==> config.mk <==
export PLATFORM = asap7
export DESIGN_NAME = axi4_lite_error_slave_flat
export DESIGN_NICKNAME = d
export VERILOG_FILES = /design/src/rtl/axi4_lite_pkg.sv /design/src/rtl/axi4_lite_if.sv /design/src/rtl/axi4_lite_id_fifo.sv /design/src/rtl/axi4_lite_error_slave.sv /design/src/flat_wrapper.sv
export SDC_FILE = /design/constraint.sdc
export NUM_CORES = 1
export LEC_CHECK = 0
export BUFFER_PORTS_ARGS = -buffer_cell BUFx3_ASAP7_75t_R
export CORE_UTILIZATION = 50
export CORNER = WC
export CTS_CLUSTER_DIAMETER = 50
export DETAILED_ROUTE_END_ITERATION = 12
export GPL_ROUTABILITY_DRIVEN = 0
export PLACE_DENSITY = 0.83
export SETUP_SLACK_MARGIN = 50.0
export SYNTH_ARGS = -nofsm -noshare
export SYNTH_HDL_FRONTEND = slang
export SYNTH_SLANG_ARGS = --single-unit
export TNS_END_PERCENT = 5
==> constraint.sdc <==
# times in ps, capacitances in fF
create_clock -name aclk -period 1226 [get_ports aclk]
set_input_delay 61.3 -clock aclk [delete_from_list [all_inputs] [get_ports aclk]]
set_output_delay 61.3 -clock aclk [all_outputs]
set_load 3 [all_outputs]
==> src/rtl/axi4_lite_pkg.sv <==
// Shared AXI4-Lite types, response codes and sizing helpers for the
// terminating (error) slave and its queues.
package axi4_lite_pkg;

    typedef struct packed {
        int unsigned a;  // address width
        int unsigned n;  // data bytes
        int unsigned i;  // ID width, 0 = no ID
    } axi4_lite_cfg_t;

    localparam axi4_lite_cfg_t CFG_DEFAULT = '{a: 32, n: 4, i: 4};

    localparam logic [1:0] RESP_OKAY   = 2'b00;
    localparam logic [1:0] RESP_EXOKAY = 2'b01;
    localparam logic [1:0] RESP_SLVERR = 2'b10;
    localparam logic [1:0] RESP_DECERR = 2'b11;

    // Pointer width for a queue of the given depth; never narrower than one bit.
    function automatic int unsigned depth_bits(input int unsigned depth);
        return (depth <= 1) ? 1 : $clog2(depth);
    endfunction

endpackage

==> src/rtl/axi4_lite_if.sv <==
// AXI4-Lite channel bundle; ID fields keep one bit when the ID width is zero.
interface axi4_lite_if
    import axi4_lite_pkg::*;
#(
    parameter axi4_lite_cfg_t CFG = CFG_DEFAULT
);
    localparam int unsigned IW = (CFG.i == 0) ? 1 : CFG.i;

    logic                 awvalid;
    logic                 awready;
    logic [CFG.a-1:0]     awaddr;
    logic [IW-1:0]        awid;
    logic                 wvalid;
    logic                 wready;
    logic [CFG.n*8-1:0]   wdata;
    logic [CFG.n-1:0]     wstrb;
    logic                 bvalid;
    logic                 bready;
    logic [IW-1:0]        bid;
    logic [1:0]           bresp;
    logic                 arvalid;
    logic                 arready;
    logic [CFG.a-1:0]     araddr;
    logic [IW-1:0]        arid;
    logic                 rvalid;
    logic                 rready;
    logic [IW-1:0]        rid;
    logic [CFG.n*8-1:0]   rdata;
    logic [1:0]           rresp;

    modport slave (
        input  awvalid, awaddr, awid, wvalid, wdata, wstrb, bready,
        input  arvalid, araddr, arid, rready,
        output awready, wready, bvalid, bid, bresp, arready, rvalid, rid, rdata, rresp
    );

    modport master (
        output awvalid, awaddr, awid, wvalid, wdata, wstrb, bready,
        output arvalid, araddr, arid, rready,
        input  awready, wready, bvalid, bid, bresp, arready, rvalid, rid, rdata, rresp
    );

endinterface

==> src/rtl/axi4_lite_id_fifo.sv <==
// Small ID FIFO with registered pointers; with W = 0 it keeps only an occupancy count.
module axi4_lite_id_fifo
    import axi4_lite_pkg::*;
#(
    parameter int unsigned W     = 0,
    parameter int unsigned DEPTH = 2
) (
    input  logic                          clk,
    input  logic                          rst_n,
    input  logic                          push,
    input  logic                          pop,
    input  logic [((W == 0) ? 1 : W)-1:0] din,
    output logic [((W == 0) ? 1 : W)-1:0] dout,
    output logic                          full,
    output logic                          empty
);
    localparam int unsigned WS   = (W == 0) ? 1 : W;
    localparam int unsigned CNTW = $clog2(DEPTH + 1);
    localparam int unsigned PW   = depth_bits(DEPTH);

    logic [CNTW-1:0] cnt_q, cnt_d;
    logic            push_en, pop_en;

    assign full    = (cnt_q == CNTW'(DEPTH));
    assign empty   = (cnt_q == '0);
    // No pass-through: a full queue refuses a push even when popping.
    assign push_en = push & ~full;
    assign pop_en  = pop & ~empty;

    always_comb begin
        cnt_d = cnt_q;
        case ({push_en, pop_en})
            2'b10:   cnt_d = cnt_q + CNTW'(1);
            2'b01:   cnt_d = cnt_q - CNTW'(1);
            default: cnt_d = cnt_q;
        endcase
    end

    always_ff @(posedge clk or negedge rst_n) begin
        if (!rst_n) begin
            cnt_q <= '0;
        end else begin
            cnt_q <= cnt_d;
        end
    end

    if (W > 0) begin : g_store
        logic [WS-1:0] mem_q [DEPTH];
        logic [PW-1:0] wr_ptr_q, rd_ptr_q;

        function automatic logic [PW-1:0] next_ptr(input logic [PW-1:0] p);
            return (p == PW'(DEPTH - 1)) ? '0 : p + PW'(1);
        endfunction

        always_ff @(posedge clk or negedge rst_n) begin
            if (!rst_n) begin
                wr_ptr_q <= '0;
                rd_ptr_q <= '0;
            end else begin
                if (push_en) wr_ptr_q <= next_ptr(wr_ptr_q);
                if (pop_en)  rd_ptr_q <= next_ptr(rd_ptr_q);
            end
        end

        always_ff @(posedge clk) begin
            if (push_en) mem_q[wr_ptr_q] <= din;
        end

        assign dout = mem_q[rd_ptr_q];
    end else begin : g_count_only
        logic unused_din;
        assign unused_din = ^din;
        assign dout       = '0;
    end

endmodule

==> src/rtl/axi4_lite_error_slave.sv <==
// Terminating AXI4-Lite slave for unmapped space: answers every access with a fixed
// response and read pattern, in order, and keeps debug hit counters and addresses.
module axi4_lite_error_slave
    import axi4_lite_pkg::*;
#(
    parameter axi4_lite_cfg_t CONFIG = CFG_DEFAULT,
    parameter logic [31:0]    D      = 32'hbaadc0de,
    parameter logic [1:0]     RESP   = RESP_DECERR,
    parameter int unsigned    DEPTH  = 2,
    parameter int unsigned    CW     = 16
) (
    input  logic                aclk,
    input  logic                aresetn,
    axi4_lite_if.slave          axi4_s,
    input  logic                clr,
    output logic [CW-1:0]       wr_hits,
    output logic [CW-1:0]       rd_hits,
    output logic [CONFIG.a-1:0] last_waddr,
    output logic [CONFIG.a-1:0] last_raddr,
    output logic                hit
);
    localparam int unsigned IW  = (CONFIG.i == 0) ? 1 : CONFIG.i;
    localparam int unsigned DW  = CONFIG.n * 8;
    localparam int unsigned WCW = $clog2(DEPTH + 1);

    function automatic logic [DW-1:0] fill_pattern();
        logic [DW-1:0] p;
        for (int b = 0; b < int'(DW); b++) p[b] = D[b % 32];
        return p;
    endfunction

    localparam logic [DW-1:0] RDATA = fill_pattern();

    logic                aw_full, aw_empty, ar_full, ar_empty;
    logic [IW-1:0]       aw_head, ar_head;
    logic                aw_hs, w_hs, ar_hs, b_hs, r_hs;
    logic                w_ready, b_go, r_go;
    logic [WCW-1:0]      wcnt_q, wcnt_d;
    logic                bvalid_q, rvalid_q;
    logic [IW-1:0]       bid_q, rid_q;
    logic [CW-1:0]       wr_hits_q, rd_hits_q;
    logic [CONFIG.a-1:0] last_waddr_q, last_raddr_q;
    logic                hit_q;
    logic                unused_w;

    assign unused_w = ^{axi4_s.wdata, axi4_s.wstrb};

    assign w_ready = (wcnt_q != WCW'(DEPTH));
    assign aw_hs   = axi4_s.awvalid & ~aw_full;
    assign w_hs    = axi4_s.wvalid & w_ready;
    assign ar_hs   = axi4_s.arvalid & ~ar_full;
    assign b_hs    = bvalid_q & axi4_s.bready;
    assign r_hs    = rvalid_q & axi4_s.rready;

    // Responses only issue from registered queue state, so the payload loads on an
    // edge where the channel is idle or completing.
    assign b_go = ~aw_empty & (wcnt_q != '0) & (~bvalid_q | axi4_s.bready);
    assign r_go = ~ar_empty & (~rvalid_q | axi4_s.rready);

    axi4_lite_id_fifo #(
        .W     (CONFIG.i),
        .DEPTH (DEPTH)
    ) u_aw_fifo (
        .clk   (aclk),
        .rst_n (aresetn),
        .push  (aw_hs),
        .pop   (b_go),
        .din   (axi4_s.awid),
        .dout  (aw_head),
        .full  (aw_full),
        .empty (aw_empty)
    );

    axi4_lite_id_fifo #(
        .W     (CONFIG.i),
        .DEPTH (DEPTH)
    ) u_ar_fifo (
        .clk   (aclk),
        .rst_n (aresetn),
        .push  (ar_hs),
        .pop   (r_go),
        .din   (axi4_s.arid),
        .dout  (ar_head),
        .full  (ar_full),
        .empty (ar_empty)
    );

    always_comb begin
        wcnt_d = wcnt_q;
        case ({w_hs, b_go})
            2'b10:   wcnt_d = wcnt_q + WCW'(1);
            2'b01:   wcnt_d = wcnt_q - WCW'(1);
            default: wcnt_d = wcnt_q;
        endcase
    end

    always_ff @(posedge aclk or negedge aresetn) begin
        if (!aresetn) begin
            wcnt_q   <= '0;
            bvalid_q <= 1'b0;
            bid_q    <= '0;
            rvalid_q <= 1'b0;
            rid_q    <= '0;
        end else begin
            wcnt_q <= wcnt_d;
            if (b_go) begin
                bvalid_q <= 1'b1;
                bid_q    <= aw_head;
            end else if (axi4_s.bready) begin
                bvalid_q <= 1'b0;
            end
            if (r_go) begin
                rvalid_q <= 1'b1;
                rid_q    <= ar_head;
            end else if (axi4_s.rready) begin
                rvalid_q <= 1'b0;
            end
        end
    end

    always_ff @(posedge aclk or negedge aresetn) begin
        if (!aresetn) begin
            wr_hits_q    <= '0;
            rd_hits_q    <= '0;
            last_waddr_q <= '0;
            last_raddr_q <= '0;
            hit_q        <= 1'b0;
        end else begin
            if (clr) begin
                wr_hits_q <= '0;
            end else if (b_hs && wr_hits_q != '1) begin
                wr_hits_q <= wr_hits_q + CW'(1);
            end
            if (clr) begin
                rd_hits_q <= '0;
            end else if (r_hs && rd_hits_q != '1) begin
                rd_hits_q <= rd_hits_q + CW'(1);
            end
            if (aw_hs) last_waddr_q <= axi4_s.awaddr;
            if (ar_hs) last_raddr_q <= axi4_s.araddr;
            // A new hit in the clearing cycle must not be lost.
            if (aw_hs || ar_hs) begin
                hit_q <= 1'b1;
            end else if (clr) begin
                hit_q <= 1'b0;
            end
        end
    end

    assign axi4_s.awready = ~aw_full;
    assign axi4_s.wready  = w_ready;
    assign axi4_s.arready = ~ar_full;
    assign axi4_s.bvalid  = bvalid_q;
    assign axi4_s.bid     = bid_q;
    assign axi4_s.bresp   = RESP;
    assign axi4_s.rvalid  = rvalid_q;
    assign axi4_s.rid     = rid_q;
    assign axi4_s.rdata   = RDATA;
    assign axi4_s.rresp   = RESP;

    assign wr_hits    = wr_hits_q;
    assign rd_hits    = rd_hits_q;
    assign last_waddr = last_waddr_q;
    assign last_raddr = last_raddr_q;
    assign hit        = hit_q;

endmodule
==> src/flat_wrapper.sv <==
// flat-port wrapper written by rule: the top's interface ports become plain ports
module axi4_lite_error_slave_flat import axi4_lite_pkg::*;
#(
    parameter axi4_lite_cfg_t CONFIG = CFG_DEFAULT,
    parameter logic [31:0]    D      = 32'hbaadc0de,
    parameter logic [1:0]     RESP   = RESP_DECERR,
    parameter int unsigned    DEPTH  = 2,
    parameter int unsigned    CW     = 16
)
  (aclk, aresetn, clr, wr_hits, rd_hits, last_waddr, last_raddr, hit, axi4_s_awvalid, axi4_s_awaddr, axi4_s_awid, axi4_s_wvalid, axi4_s_wdata, axi4_s_wstrb, axi4_s_bready, axi4_s_arvalid, axi4_s_araddr, axi4_s_arid, axi4_s_rready, axi4_s_awready, axi4_s_wready, axi4_s_bvalid, axi4_s_bid, axi4_s_bresp, axi4_s_arready, axi4_s_rvalid, axi4_s_rid, axi4_s_rdata, axi4_s_rresp);
  axi4_lite_if axi4_s_i ();
  input  logic aclk;
  input  logic aresetn;
  input  logic clr;
  output logic [CW-1:0] wr_hits;
  output logic [CW-1:0] rd_hits;
  output logic [CONFIG.a-1:0] last_waddr;
  output logic [CONFIG.a-1:0] last_raddr;
  output logic hit;
  input wire logic [$bits(axi4_s_i.awvalid)-1:0] axi4_s_awvalid;
  input wire logic [$bits(axi4_s_i.awaddr)-1:0] axi4_s_awaddr;
  input wire logic [$bits(axi4_s_i.awid)-1:0] axi4_s_awid;
  input wire logic [$bits(axi4_s_i.wvalid)-1:0] axi4_s_wvalid;
  input wire logic [$bits(axi4_s_i.wdata)-1:0] axi4_s_wdata;
  input wire logic [$bits(axi4_s_i.wstrb)-1:0] axi4_s_wstrb;
  input wire logic [$bits(axi4_s_i.bready)-1:0] axi4_s_bready;
  input wire logic [$bits(axi4_s_i.arvalid)-1:0] axi4_s_arvalid;
  input wire logic [$bits(axi4_s_i.araddr)-1:0] axi4_s_araddr;
  input wire logic [$bits(axi4_s_i.arid)-1:0] axi4_s_arid;
  input wire logic [$bits(axi4_s_i.rready)-1:0] axi4_s_rready;
  output wire logic [$bits(axi4_s_i.awready)-1:0] axi4_s_awready;
  output wire logic [$bits(axi4_s_i.wready)-1:0] axi4_s_wready;
  output wire logic [$bits(axi4_s_i.bvalid)-1:0] axi4_s_bvalid;
  output wire logic [$bits(axi4_s_i.bid)-1:0] axi4_s_bid;
  output wire logic [$bits(axi4_s_i.bresp)-1:0] axi4_s_bresp;
  output wire logic [$bits(axi4_s_i.arready)-1:0] axi4_s_arready;
  output wire logic [$bits(axi4_s_i.rvalid)-1:0] axi4_s_rvalid;
  output wire logic [$bits(axi4_s_i.rid)-1:0] axi4_s_rid;
  output wire logic [$bits(axi4_s_i.rdata)-1:0] axi4_s_rdata;
  output wire logic [$bits(axi4_s_i.rresp)-1:0] axi4_s_rresp;
  assign axi4_s_i.awvalid = axi4_s_awvalid;
  assign axi4_s_i.awaddr = axi4_s_awaddr;
  assign axi4_s_i.awid = axi4_s_awid;
  assign axi4_s_i.wvalid = axi4_s_wvalid;
  assign axi4_s_i.wdata = axi4_s_wdata;
  assign axi4_s_i.wstrb = axi4_s_wstrb;
  assign axi4_s_i.bready = axi4_s_bready;
  assign axi4_s_i.arvalid = axi4_s_arvalid;
  assign axi4_s_i.araddr = axi4_s_araddr;
  assign axi4_s_i.arid = axi4_s_arid;
  assign axi4_s_i.rready = axi4_s_rready;
  assign axi4_s_awready = axi4_s_i.awready;
  assign axi4_s_wready = axi4_s_i.wready;
  assign axi4_s_bvalid = axi4_s_i.bvalid;
  assign axi4_s_bid = axi4_s_i.bid;
  assign axi4_s_bresp = axi4_s_i.bresp;
  assign axi4_s_arready = axi4_s_i.arready;
  assign axi4_s_rvalid = axi4_s_i.rvalid;
  assign axi4_s_rid = axi4_s_i.rid;
  assign axi4_s_rdata = axi4_s_i.rdata;
  assign axi4_s_rresp = axi4_s_i.rresp;
  axi4_lite_error_slave #(.CONFIG(CONFIG), .D(D), .RESP(RESP), .DEPTH(DEPTH), .CW(CW)) u_core (.aclk(aclk), .aresetn(aresetn), .axi4_s(axi4_s_i), .clr(clr), .wr_hits(wr_hits), .rd_hits(rd_hits), .last_waddr(last_waddr), .last_raddr(last_raddr), .hit(hit));
endmodule
==> results.sh, run 1 <==
export IMPL_final_antenna_net_count=0
export IMPL_period_share=0.474
export IMPL_critPathLaunchType="flop"
export IMPL_async_flop_share=0.880
export IMPL_hold_viol=0
export IMPL_slew_viol_final=0
export IMPL_drive_gt1_frac=0.394
export IMPL_worstRegToRegCells=5
export IMPL_path_cells="INVx1 -> OA21x2 -> BUFx2 -> NOR2x1 -> AO21x1"
export IMPL_critPathTopFamily="buffers and inverters"
export IMPL_numCtsBuffers=17
export IMPL_endpoint="u_core.last_raddr[4]"
export IMPL_post_route_drc_count=0
export IMPL_total_power_mw=0.473
export IMPL_slowest_stage="BUFx2"
export IMPL_r2r_start="u_core.u_ar_fifo.cnt_q[0]"
export IMPL_syn_cell_area_sq_um=97.2
export IMPL_cts_tree="done"
export IMPL_cts_sinks=133
export IMPL_rrSetupSlack_ps=645
export IMPL_vias_per_cell=6.12
export IMPL_io_pins=262
export IMPL_min_from="axi4_s_arvalid"
export IMPL_maxCapViolations=0
export IMPL_dieArea_sq_um=254
export IMPL_vias=7693
export IMPL_layout_min_cycle_time_ps=581
export IMPL_max_freq_mhz=1720
export IMPL_layout_nets=1258
export IMPL_port_buffers=189
export IMPL_r2r_end="u_core.last_raddr[4]"
export IMPL_die_height_microns=15.9
export IMPL_grt_pass1_wl_mm=3.52
export IMPL_postCtsResizedCells=0
export IMPL_status="finished, final reports clean"
export IMPL_ys_flop_type="DFFASRHQNx1"
export IMPL_core_area_sq_um=191
export IMPL_wl_per_cell_microns=1.78
export IMPL_htreeDepth=4
export IMPL_die_x_microns=15.9
export IMPL_overflow=0
export IMPL_postSynthCellCount=699
export IMPL_end_kind="flop"
export IMPL_grt_use_total=0.108
export IMPL_grt_max_degree=66
export IMPL_crit_type="reg -> reg"
export IMPL_preCtsSetupSlack_ps=662
export IMPL_power_density_nw_per_um2=3490
export IMPL_setup_tns_ps=0
export IMPL_max_stage_delay_ps=162
export IMPL_cts_buffer_depth=2
export IMPL_placed_cell_area_sq_um=118
export IMPL_clock_skew_ps=8.07
export IMPL_cp_required_ps=1336
export IMPL_ys_warn_count=1
export IMPL_holdWs_ps=6.91
export IMPL_worst_pin_slew_ps=239
export IMPL_arrival_ps=690
export IMPL_dp_hpwl_mm=1.50
export IMPL_slew_headroom=0.253
export IMPL_yosysUniqueCellTypes=36
export IMPL_drt_initial_drc_count=196
export IMPL_wl_mm=2.24
export IMPL_area_delta_synth_final_pct=39.4
export IMPL_num_antenna_cells=0
export IMPL_synth_seq_area_share=0.504
export IMPL_path_max_fanout=36
export IMPL_final_cell_area_sq_um=135
export IMPL_synth_seq_cells=133
export IMPL_setup_worst_path_start="u_core.u_ar_fifo.cnt_q[0]"
export IMPL_insertion_delay_ps=123
export IMPL_ir_drop_v=0.00158
export IMPL_syn_avg_cell_area_sq_um=0.139
export IMPL_rsz0062_at_grt="no"
export IMPL_setup_viol=0
export IMPL_cp_depth=5
export IMPL_hp_class="in -> reg"
export IMPL_worst_slack_ps=645
export IMPL_p_leak_nw=1410
export IMPL_cts_reportedPaths_clkPinSlew_ps=22
export IMPL_clock_root_buffer="BUFx4"
export IMPL_cp_num_buf_inv=2
export IMPL_dr_pass1_iters=4
export IMPL_num_rows=51
export IMPL_first_global_vias=7397
export IMPL_start_util=0.509
[metrics by stage]
step                cells  utilization
finish               1257        0.709
global placement     1072        0.618
detailed placement   1072        0.618
CTS                  1256        0.709
floorplan             850            -
global route         1257        0.709
[synthesized netlist by cell type (7+ instances only)]
master | n | area share
AND2x2 | 13 | 0.012
OR4x1 | 16 | 0.017
XNOR2x2 | 11 | 0.018
OA211x2 | 14 | 0.017
NAND2x1 | 16 | 0.014
AO21x1 | 100 | 0.090
OR3x1 | 7 | 0.0063
OA21x2 | 19 | 0.020
DFFHQNx1 | 16 | 0.048
AND3x1 | 18 | 0.016
BUFx2 | 67 | 0.050
INVx1 | 123 | 0.055
NOR2x1 | 94 | 0.085
DFFASRHQNx1 | 117 | 0.46
[repair_timing]
item | CTS | global route
endpoints found under the setup margin | 0 | 0
endpoints found under the hold margin | 159 | 1
setup buffers | 0 | 0
hold buffers | 152 | 1
[power breakdown]
group / internal (mW) / switching [mW]
sequential: 0.137 / 0.0258
combinational: 0.0948 / 0.0931
clock: 0.0794 / 0.0416
total: 0.311 / 0.160
[worst reg2reg max path, delay by kind of cell (launching register included)]
family,cells,stage delay (ps)
AO/OA/AOI/OAI,2,171
buffers and inverters,2,225
flip-flops,1,117
AND/OR/NAND/NOR,1,55
[flip-flops by register name (all words and copies together), names as in the netlist]
register                           flops
u_core.u_aw_fifo.cnt_q                 2
u_core.u_aw_fifo.g_store.wr_ptr_q      1
u_core.u_ar_fifo.cnt_q                 2
u_core.last_waddr                     32
u_core.u_aw_fifo.g_store.rd_ptr_q      1
u_core.u_ar_fifo.g_store.rd_ptr_q      1
u_core.u_ar_fifo.g_store.wr_ptr_q      1
u_core.axi4_s.rid                      4
u_core.wr_hits                        16
u_core.axi4_s.bid                      4
u_core.u_ar_fifo.g_store.mem_q         8
u_core.u_aw_fifo.g_store.mem_q         8
u_core.wcnt_q                          2
u_core.hit                             1
u_core.last_raddr                     32
u_core.axi4_s.rvalid                   1
u_core.rd_hits                        16
u_core.axi4_s.bvalid                   1
[worst min path at each step]
stage,end,slack (ps),cells after the start
CTS,u_core.hit,2,3
floorplan,u_core.axi4_s.bid[0],33,0
detailed placement,u_core.wr_hits[3],91,1
global route,u_core.hit,2,3
finish,u_core.hit,7,3
global placement,u_core.wr_hits[3],90,1
[layer usage]
layer  routed length [microns]  track usage  vias up  share of wire
M7                           0            0        -              0
M5                         130       0.0396        0          0.058
M1                           -            -     2942              -
M4                         260       0.0396      154           0.12
M2                         741        0.228     4072           0.33
M6                           0            0        0              0
M3                        1110        0.224      525           0.49
[cell families after synthesis]
group                  Yosys count  synth area share
XOR/XNOR                        12            0.0198
buffers and inverters          196             0.113
other                            2          0.000900
flip-flops                     133             0.504
AND/OR/NAND/NOR                197             0.192
AO/OA/AOI/OAI                  159             0.170
[placed cells by master (no fill, tap or decap), drive strengths merged, types with 8 or more instances in the layout]
cell type / n
OA211: 14
NOR2: 94
TIEHI: 139
OA21: 19
XNOR2: 11
TIELO: 14
OR3: 8
NAND2: 16
OR4: 19
DFFASRHQN: 117
AND2: 13
DFFHQN: 16
INV: 128
BUF: 373
AO21: 100
AND3: 18
[cell type report]
cell class                      count  area (sq um)
Tie cell                          153          6.69
Clock inverter                      5         0.467
Timing Repair Buffer              346          28.0
Multi-Input combinational cell    368          37.1
Clock buffer                       27          5.80
Sequential cell                   133          49.0
Tap cell                          102          2.97
Inverter                          123          5.38
Fill cell                         910          55.6
Note: power is estimated with default switching activity, not from simulation.
==> run 2: changes to the inputs <==
--- a/config.mk
+++ b/config.mk
@@ -6,12 +6,12 @@
 export NUM_CORES = 1
 export LEC_CHECK = 0
 export BUFFER_PORTS_ARGS = -buffer_cell BUFx3_ASAP7_75t_R
-export CORE_UTILIZATION = 50
+export CORE_UTILIZATION = 47
 export CORNER = WC
 export CTS_CLUSTER_DIAMETER = 50
 export DETAILED_ROUTE_END_ITERATION = 12
 export GPL_ROUTABILITY_DRIVEN = 0
-export PLACE_DENSITY = 0.83
+export PLACE_DENSITY = 0.82
 export SETUP_SLACK_MARGIN = 50.0
 export SYNTH_ARGS = -nofsm -noshare
 export SYNTH_HDL_FRONTEND = slang
==> constraint.sdc (replaced) <==
# times in ps, capacitances in fF
create_clock -name aclk -period 485 [get_ports aclk]
set_input_delay 24.25 -clock aclk [delete_from_list [all_inputs] [get_ports aclk]]
set_output_delay 24.25 -clock aclk [all_outputs]
set_load 3 [all_outputs]
==> results.sh, run 2 (synthesis results as in run 1) <==
export IMPL_status="finished, final reports clean"
export IMPL_p_sw_frac=0.335
export IMPL_dr_pass1_iters=5
export IMPL_num_fill_cells=863
export IMPL_clock_root_buffer="BUFx4"
export IMPL_wl_m3_mm=1.26
export IMPL_p_leak_nw=1570
export IMPL_core_area_sq_um=201
export IMPL_p_comb_frac=0.426
export IMPL_cts_buffer_depth=2
export IMPL_mostFrequentLayoutCell="BUFx2"
export IMPL_post_route_drc_count=0
export IMPL_overflow=0
export IMPL_critPathLaunchType="flop"
export IMPL_rrSetupSlack_ps=43
export IMPL_first_global_vias=7940
export IMPL_dr_max_layer_used="M5"
export IMPL_ir_drop_v=0.00384
export IMPL_r2r_start="u_core.wr_hits[3]"
export IMPL_period_share=0.912
export IMPL_final_antenna_net_count=0
export IMPL_dp_hpwl_mm=1.52
export IMPL_insertion_delay_ps=123
export IMPL_mostFrequentLayoutCells="BUFx2, BUFx3, TIEHIx1, INVx1, DFFASRHQNx1"
export IMPL_hp_class="in -> reg"
export IMPL_placed_cell_area_sq_um=120
export IMPL_min_to="u_core.wcnt_q[0]"
export IMPL_min_from="axi4_s_wvalid"
export IMPL_area_delta_synth_final_pct=49.8
export IMPL_hold_viol=0
export IMPL_cts_tree="done"
export IMPL_maxCapViolations=0
export IMPL_cp_required_ps=594
export IMPL_whs_path_depth=5
export IMPL_path_max_fanout=8
export IMPL_die_x_microns=16.4
export IMPL_port_buffers=189
export IMPL_worstRegToRegCells=4
export IMPL_p_seq_frac=0.325
export IMPL_dieArea_sq_um=268
export IMPL_p_int_mw=0.837
export IMPL_numCtsBuffers=17
export IMPL_num_antenna_cells=0
export IMPL_grt_use_total=0.107
export IMPL_grt_max_degree=75
export IMPL_wl_m4_microns=270
export IMPL_htreeDepth=4
export IMPL_start_util=0.484
export IMPL_power_density_nw_per_um2=8670
export IMPL_rsz0062_at_grt="yes"
export IMPL_slew_headroom=0.389
export IMPL_switching_power_mw=0.423
export IMPL_layout_nets=1386
export IMPL_power_share_clock=0.249
export IMPL_drive_gt1_frac=0.456
export IMPL_wl_per_cell_microns=1.77
export IMPL_wl_mm=2.45
export IMPL_max_freq_mhz=2260
export IMPL_drt_initial_drc_count=213
export IMPL_r2r_end="u_core.wr_hits[11]"
export IMPL_vias=8442
export IMPL_grt_pass1_wl_mm=3.73
export IMPL_final_cell_area_sq_um=146
export IMPL_setup_tns_ps=0
export IMPL_setup_viol=0
export IMPL_clock_skew_ps=8.05
export IMPL_num_rows=52
export IMPL_die_height_microns=16.4
export IMPL_layout_min_cycle_time_ps=442
export IMPL_end_kind="flop"
export IMPL_arrival_ps=551
export IMPL_io_pins=262
export IMPL_worst_pin_slew_ps=195
export IMPL_wl_m2_microns=791
export IMPL_cts_reportedPaths_clkPinSlew_ps=22
export IMPL_crit_type="reg -> reg"
export IMPL_cts_sinks=133
export IMPL_slew_viol_final=0
export IMPL_vias_per_cell=6.09
## run 2: area by class of cell
cell class	instances	area [sq um]	area share
sequential	133	49.0	0.337
timing repair buffer	473	37.7	0.259
multi-input combinational	369	37.3	0.256
tie	153	6.69	0.0460
clock buffer	27	6.05	0.0415
inverter	123	5.38	0.0369
tap	104	3.03	0.0208
clock inverter	5	0.437	0.00300
## run 2: power by group through the flow
stage	Sequential, mW	Clock (mW)	Combinational [mW]
after floorplan	0.403	0	0.341
after global placement	0.410	0	0.455
after detailed placement	0.412	0	0.459
after CTS	0.407	0.316	0.523
after global routing	0.415	0.325	0.560
final	0.410	0.314	0.538
## run 2: worst max path at each step
stage / from / to / slack (ps) / cells after the start
4_1_cts: u_core.wr_hits[3] / u_core.wr_hits[2] / 39 / 4
6_report: u_core.wr_hits[3] / u_core.wr_hits[11] / 43 / 4
3_5_place_dp: u_core.wr_hits[3] / u_core.wr_hits[2] / 13 / 4
2_1_floorplan: u_core.wr_hits[10] / u_core.wr_hits[4] / 48 / 7
5_1_grt: u_core.wr_hits[3] / u_core.wr_hits[11] / 38 / 4
3_3_place_gp: u_core.wr_hits[3] / u_core.wr_hits[2] / 17 / 4
## run 2: what timing repair did
| item | CTS | global route |
|---|---|---|
| endpoints found under the hold margin | 177 | 23 |
| gates cloned | 0 | 1 |
| hold buffers | 227 | 23 |
| endpoints found under the setup margin | 16 | 38 |
| pin swaps | 1 | 1 |
| setup buffers | 2 | 7 |
## run 2: worst max-delay path, cell delays in order, from the launching register on
cell and delay (ps):
DFFASRHQNx1 105, OR5x2 119, OR3x1 75, OR4x1 72, OA211x2 58
## run 2: metrics by stage
step,hold slack [ps],power [mW],setup slack (ps),utilization,std cells
after floorplan,-4.00,0.744,48.3,-,850
after global placement,54.2,0.866,16.6,0.597,1095
after detailed placement,54.3,0.871,12.9,0.597,1095
after CTS,-20.0,1.25,38.9,0.713,1356
after global routing,1.83,1.30,38.1,0.725,1387
final,6.77,1.26,42.6,0.725,1387
## run 2: metal layers
layer,vias up,GRT usage
M1,3201,-
M2,4457,0.224
M3,630,0.229
M4,154,0.0344
M5,0,0.0365
M6,0,0
M7,-,0
==> run 3: changes to the inputs <==
--- a/config.mk
+++ b/config.mk
@@ -5,7 +5,7 @@
 export SDC_FILE = /design/constraint.sdc
 export NUM_CORES = 1
 export LEC_CHECK = 0
-export BUFFER_PORTS_ARGS = -buffer_cell BUFx3_ASAP7_75t_R
+export BUFFER_PORTS_ARGS = -buffer_cell BUFx2_ASAP7_75t_R
 export CORE_UTILIZATION = 47
 export CORNER = WC
 export CTS_CLUSTER_DIAMETER = 50
==> results.sh, run 3 (synthesis results as in run 1) <==
export IMPL_end_kind="flop"
export IMPL_maxCapViolations=0
export IMPL_vias_per_cell=6.05
export IMPL_path_max_fanout=7
export IMPL_hold_viol=0
export IMPL_grt_pass1_wl_mm=3.85
export IMPL_crit_type="reg -> reg"
export IMPL_power_density_nw_per_um2=8730
export IMPL_m2_usage=0.226
export IMPL_place_inst=1098
export IMPL_grtUsagem3=0.243
export IMPL_total_power_mw=1.24
export IMPL_dr_pass1_iters=3
export IMPL_cts_tree="done"
export IMPL_wl_mm=2.47
export IMPL_cts_reportedPaths_clkPinSlew_ps=22
export IMPL_slew_viol_final=0
export IMPL_r2r_start="u_core.rd_hits[10]"
export IMPL_drt_initial_drc_count=157
export IMPL_htreeDepth=4
export IMPL_mostFrequentLayoutCells="BUFx2, TIEHIx1, INVx1, DFFASRHQNx1, AO21x1"
export IMPL_ir_drop_v=0.00416
export IMPL_preCtsSetupSlack_ps=11.5
export IMPL_cts_buffer_depth=2
export IMPL_post_route_drc_count=0
export IMPL_overflow=0
export IMPL_rrSetupSlack_ps=52
export IMPL_slew_headroom=0.451
export IMPL_layout_nets=1380
export IMPL_setup_viol=0
export IMPL_io_pins=262
export IMPL_dp_hpwl_mm=1.53
export IMPL_r2r_end="u_core.rd_hits[5]"
export IMPL_setup_worst_path_start="u_core.rd_hits[10]"
export IMPL_grt_max_degree=73
export IMPL_drive_gt1_frac=0.452
export IMPL_die_height_microns=16.4
export IMPL_crit_path_frequent_cell="OR4x1"
export IMPL_finalNonFillerCells=1381
export IMPL_clock_root_buffer="BUFx4"
export IMPL_endpoint="u_core.rd_hits[5]"
export IMPL_grt_use_total=0.111
export IMPL_rsz0062_at_grt="yes"
export IMPL_cp_required_ps=595
export IMPL_max_stage_delay_ps=107
export IMPL_start_util=0.484
export IMPL_clock_skew_ps=8.84
export IMPL_min_from="axi4_s_araddr[14]"
export IMPL_port_buffers=189
export IMPL_worst_slack_ps=52.0
export IMPL_insertion_delay_ps=123
export IMPL_setup_tns_ps=0
export IMPL_num_rows=52
export IMPL_die_x_microns=16.4
export IMPL_worst_pin_slew_ps=176
export IMPL_layout_min_cycle_time_ps=433
export IMPL_final_antenna_net_count=0
export IMPL_hp_class="in -> reg"
export IMPL_critPathLaunchType="flop"
export IMPL_period_share=0.893
export IMPL_num_fill_cells=920
export IMPL_numCtsBuffers=17
export IMPL_status="finished, final reports clean"
export IMPL_worstRegToRegCells=5
export IMPL_p_leak_nw=1450
export IMPL_core_area_sq_um=201
export IMPL_first_global_vias=8081
export IMPL_path_cells="OR4x1 -> OR4x1 -> BUFx2 -> AO31x2 -> OA211x2"
export IMPL_mostFrequentLayoutCell="BUFx2"
export IMPL_dieArea_sq_um=268
export IMPL_arrival_ps=543
export IMPL_slowest_stage="DFFASRHQNx1"
export IMPL_area_delta_synth_final_pct=46.6
export IMPL_vias=8354
export IMPL_max_freq_mhz=2310
export IMPL_wl_per_cell_microns=1.79
export IMPL_top_usage_layer="M3"
export IMPL_cts_sinks=133
export IMPL_num_antenna_cells=0
export IMPL_gr_usage_m4=0.0311
## run 3: critical path, delay by kind of cell, from the launching register on
kind,cells,cell delay (ps)
AND/OR/NAND/NOR,2,166
flip-flops,1,107
AO/OA/AOI/OAI,2,84
buffers and inverters,1,63
## run 3: per-layer routing
layer | vias up | wire length [microns]
M7 | - | 0
M6 | 0 | 0
M3 | 618 | 1300
M1 | 3189 | -
M4 | 151 | 273
M2 | 4396 | 773
M5 | 0 | 127
## run 3: timing repair
| item | in CTS | in global routing |
|---|---|---|
| pin swaps | 2 | 0 |
| hold buffers | 228 | 15 |
| cloned | 1 | 0 |
| setup endpoints to repair | 10 | 40 |
| setup buffers | 2 | 5 |
| hold endpoints to repair | 171 | 24 |
## run 3: per-stage QoR
| stage | utilization | instance area [sq um] | hold slack [ps] |
|---|---|---|---|
| after floorplan | - | 104 | -4.00 |
| after global placement | 0.584 | 117 | 60.4 |
| after detailed placement | 0.584 | 117 | 60.7 |
| after CTS | 0.702 | 141 | -49.1 |
| after global routing | 0.709 | 143 | 1.90 |
| final | 0.709 | 143 | 4.97 |
## run 3: worst min-delay path by stage
stage | end | cells past startpoint
after floorplan | u_core.axi4_s.bid[0] | 0
after global placement | u_core.last_waddr[1] | 2
after detailed placement | u_core.last_waddr[1] | 2
after CTS | u_core.wr_hits[7] | 2
after global routing | u_core.last_raddr[14] | 6
final | u_core.last_raddr[14] | 6
## run 3: area by class of cell
type,count,area [sq um],area share
inverter,123,5.38,0.0378
clock inverter,7,0.948,0.00665
tap,104,3.03,0.0213
multi-input combinational,369,37.2,0.261
timing repair buffer,467,34.5,0.242
sequential,133,49.0,0.344
tie,153,6.69,0.0470
clock buffer,25,5.70,0.0400
## run 3: report_power, final
group          internal [mW]  switching, mW  total [mW]
logic                  0.263          0.257       0.521
clock network          0.203          0.111       0.314
registers              0.345         0.0638       0.409
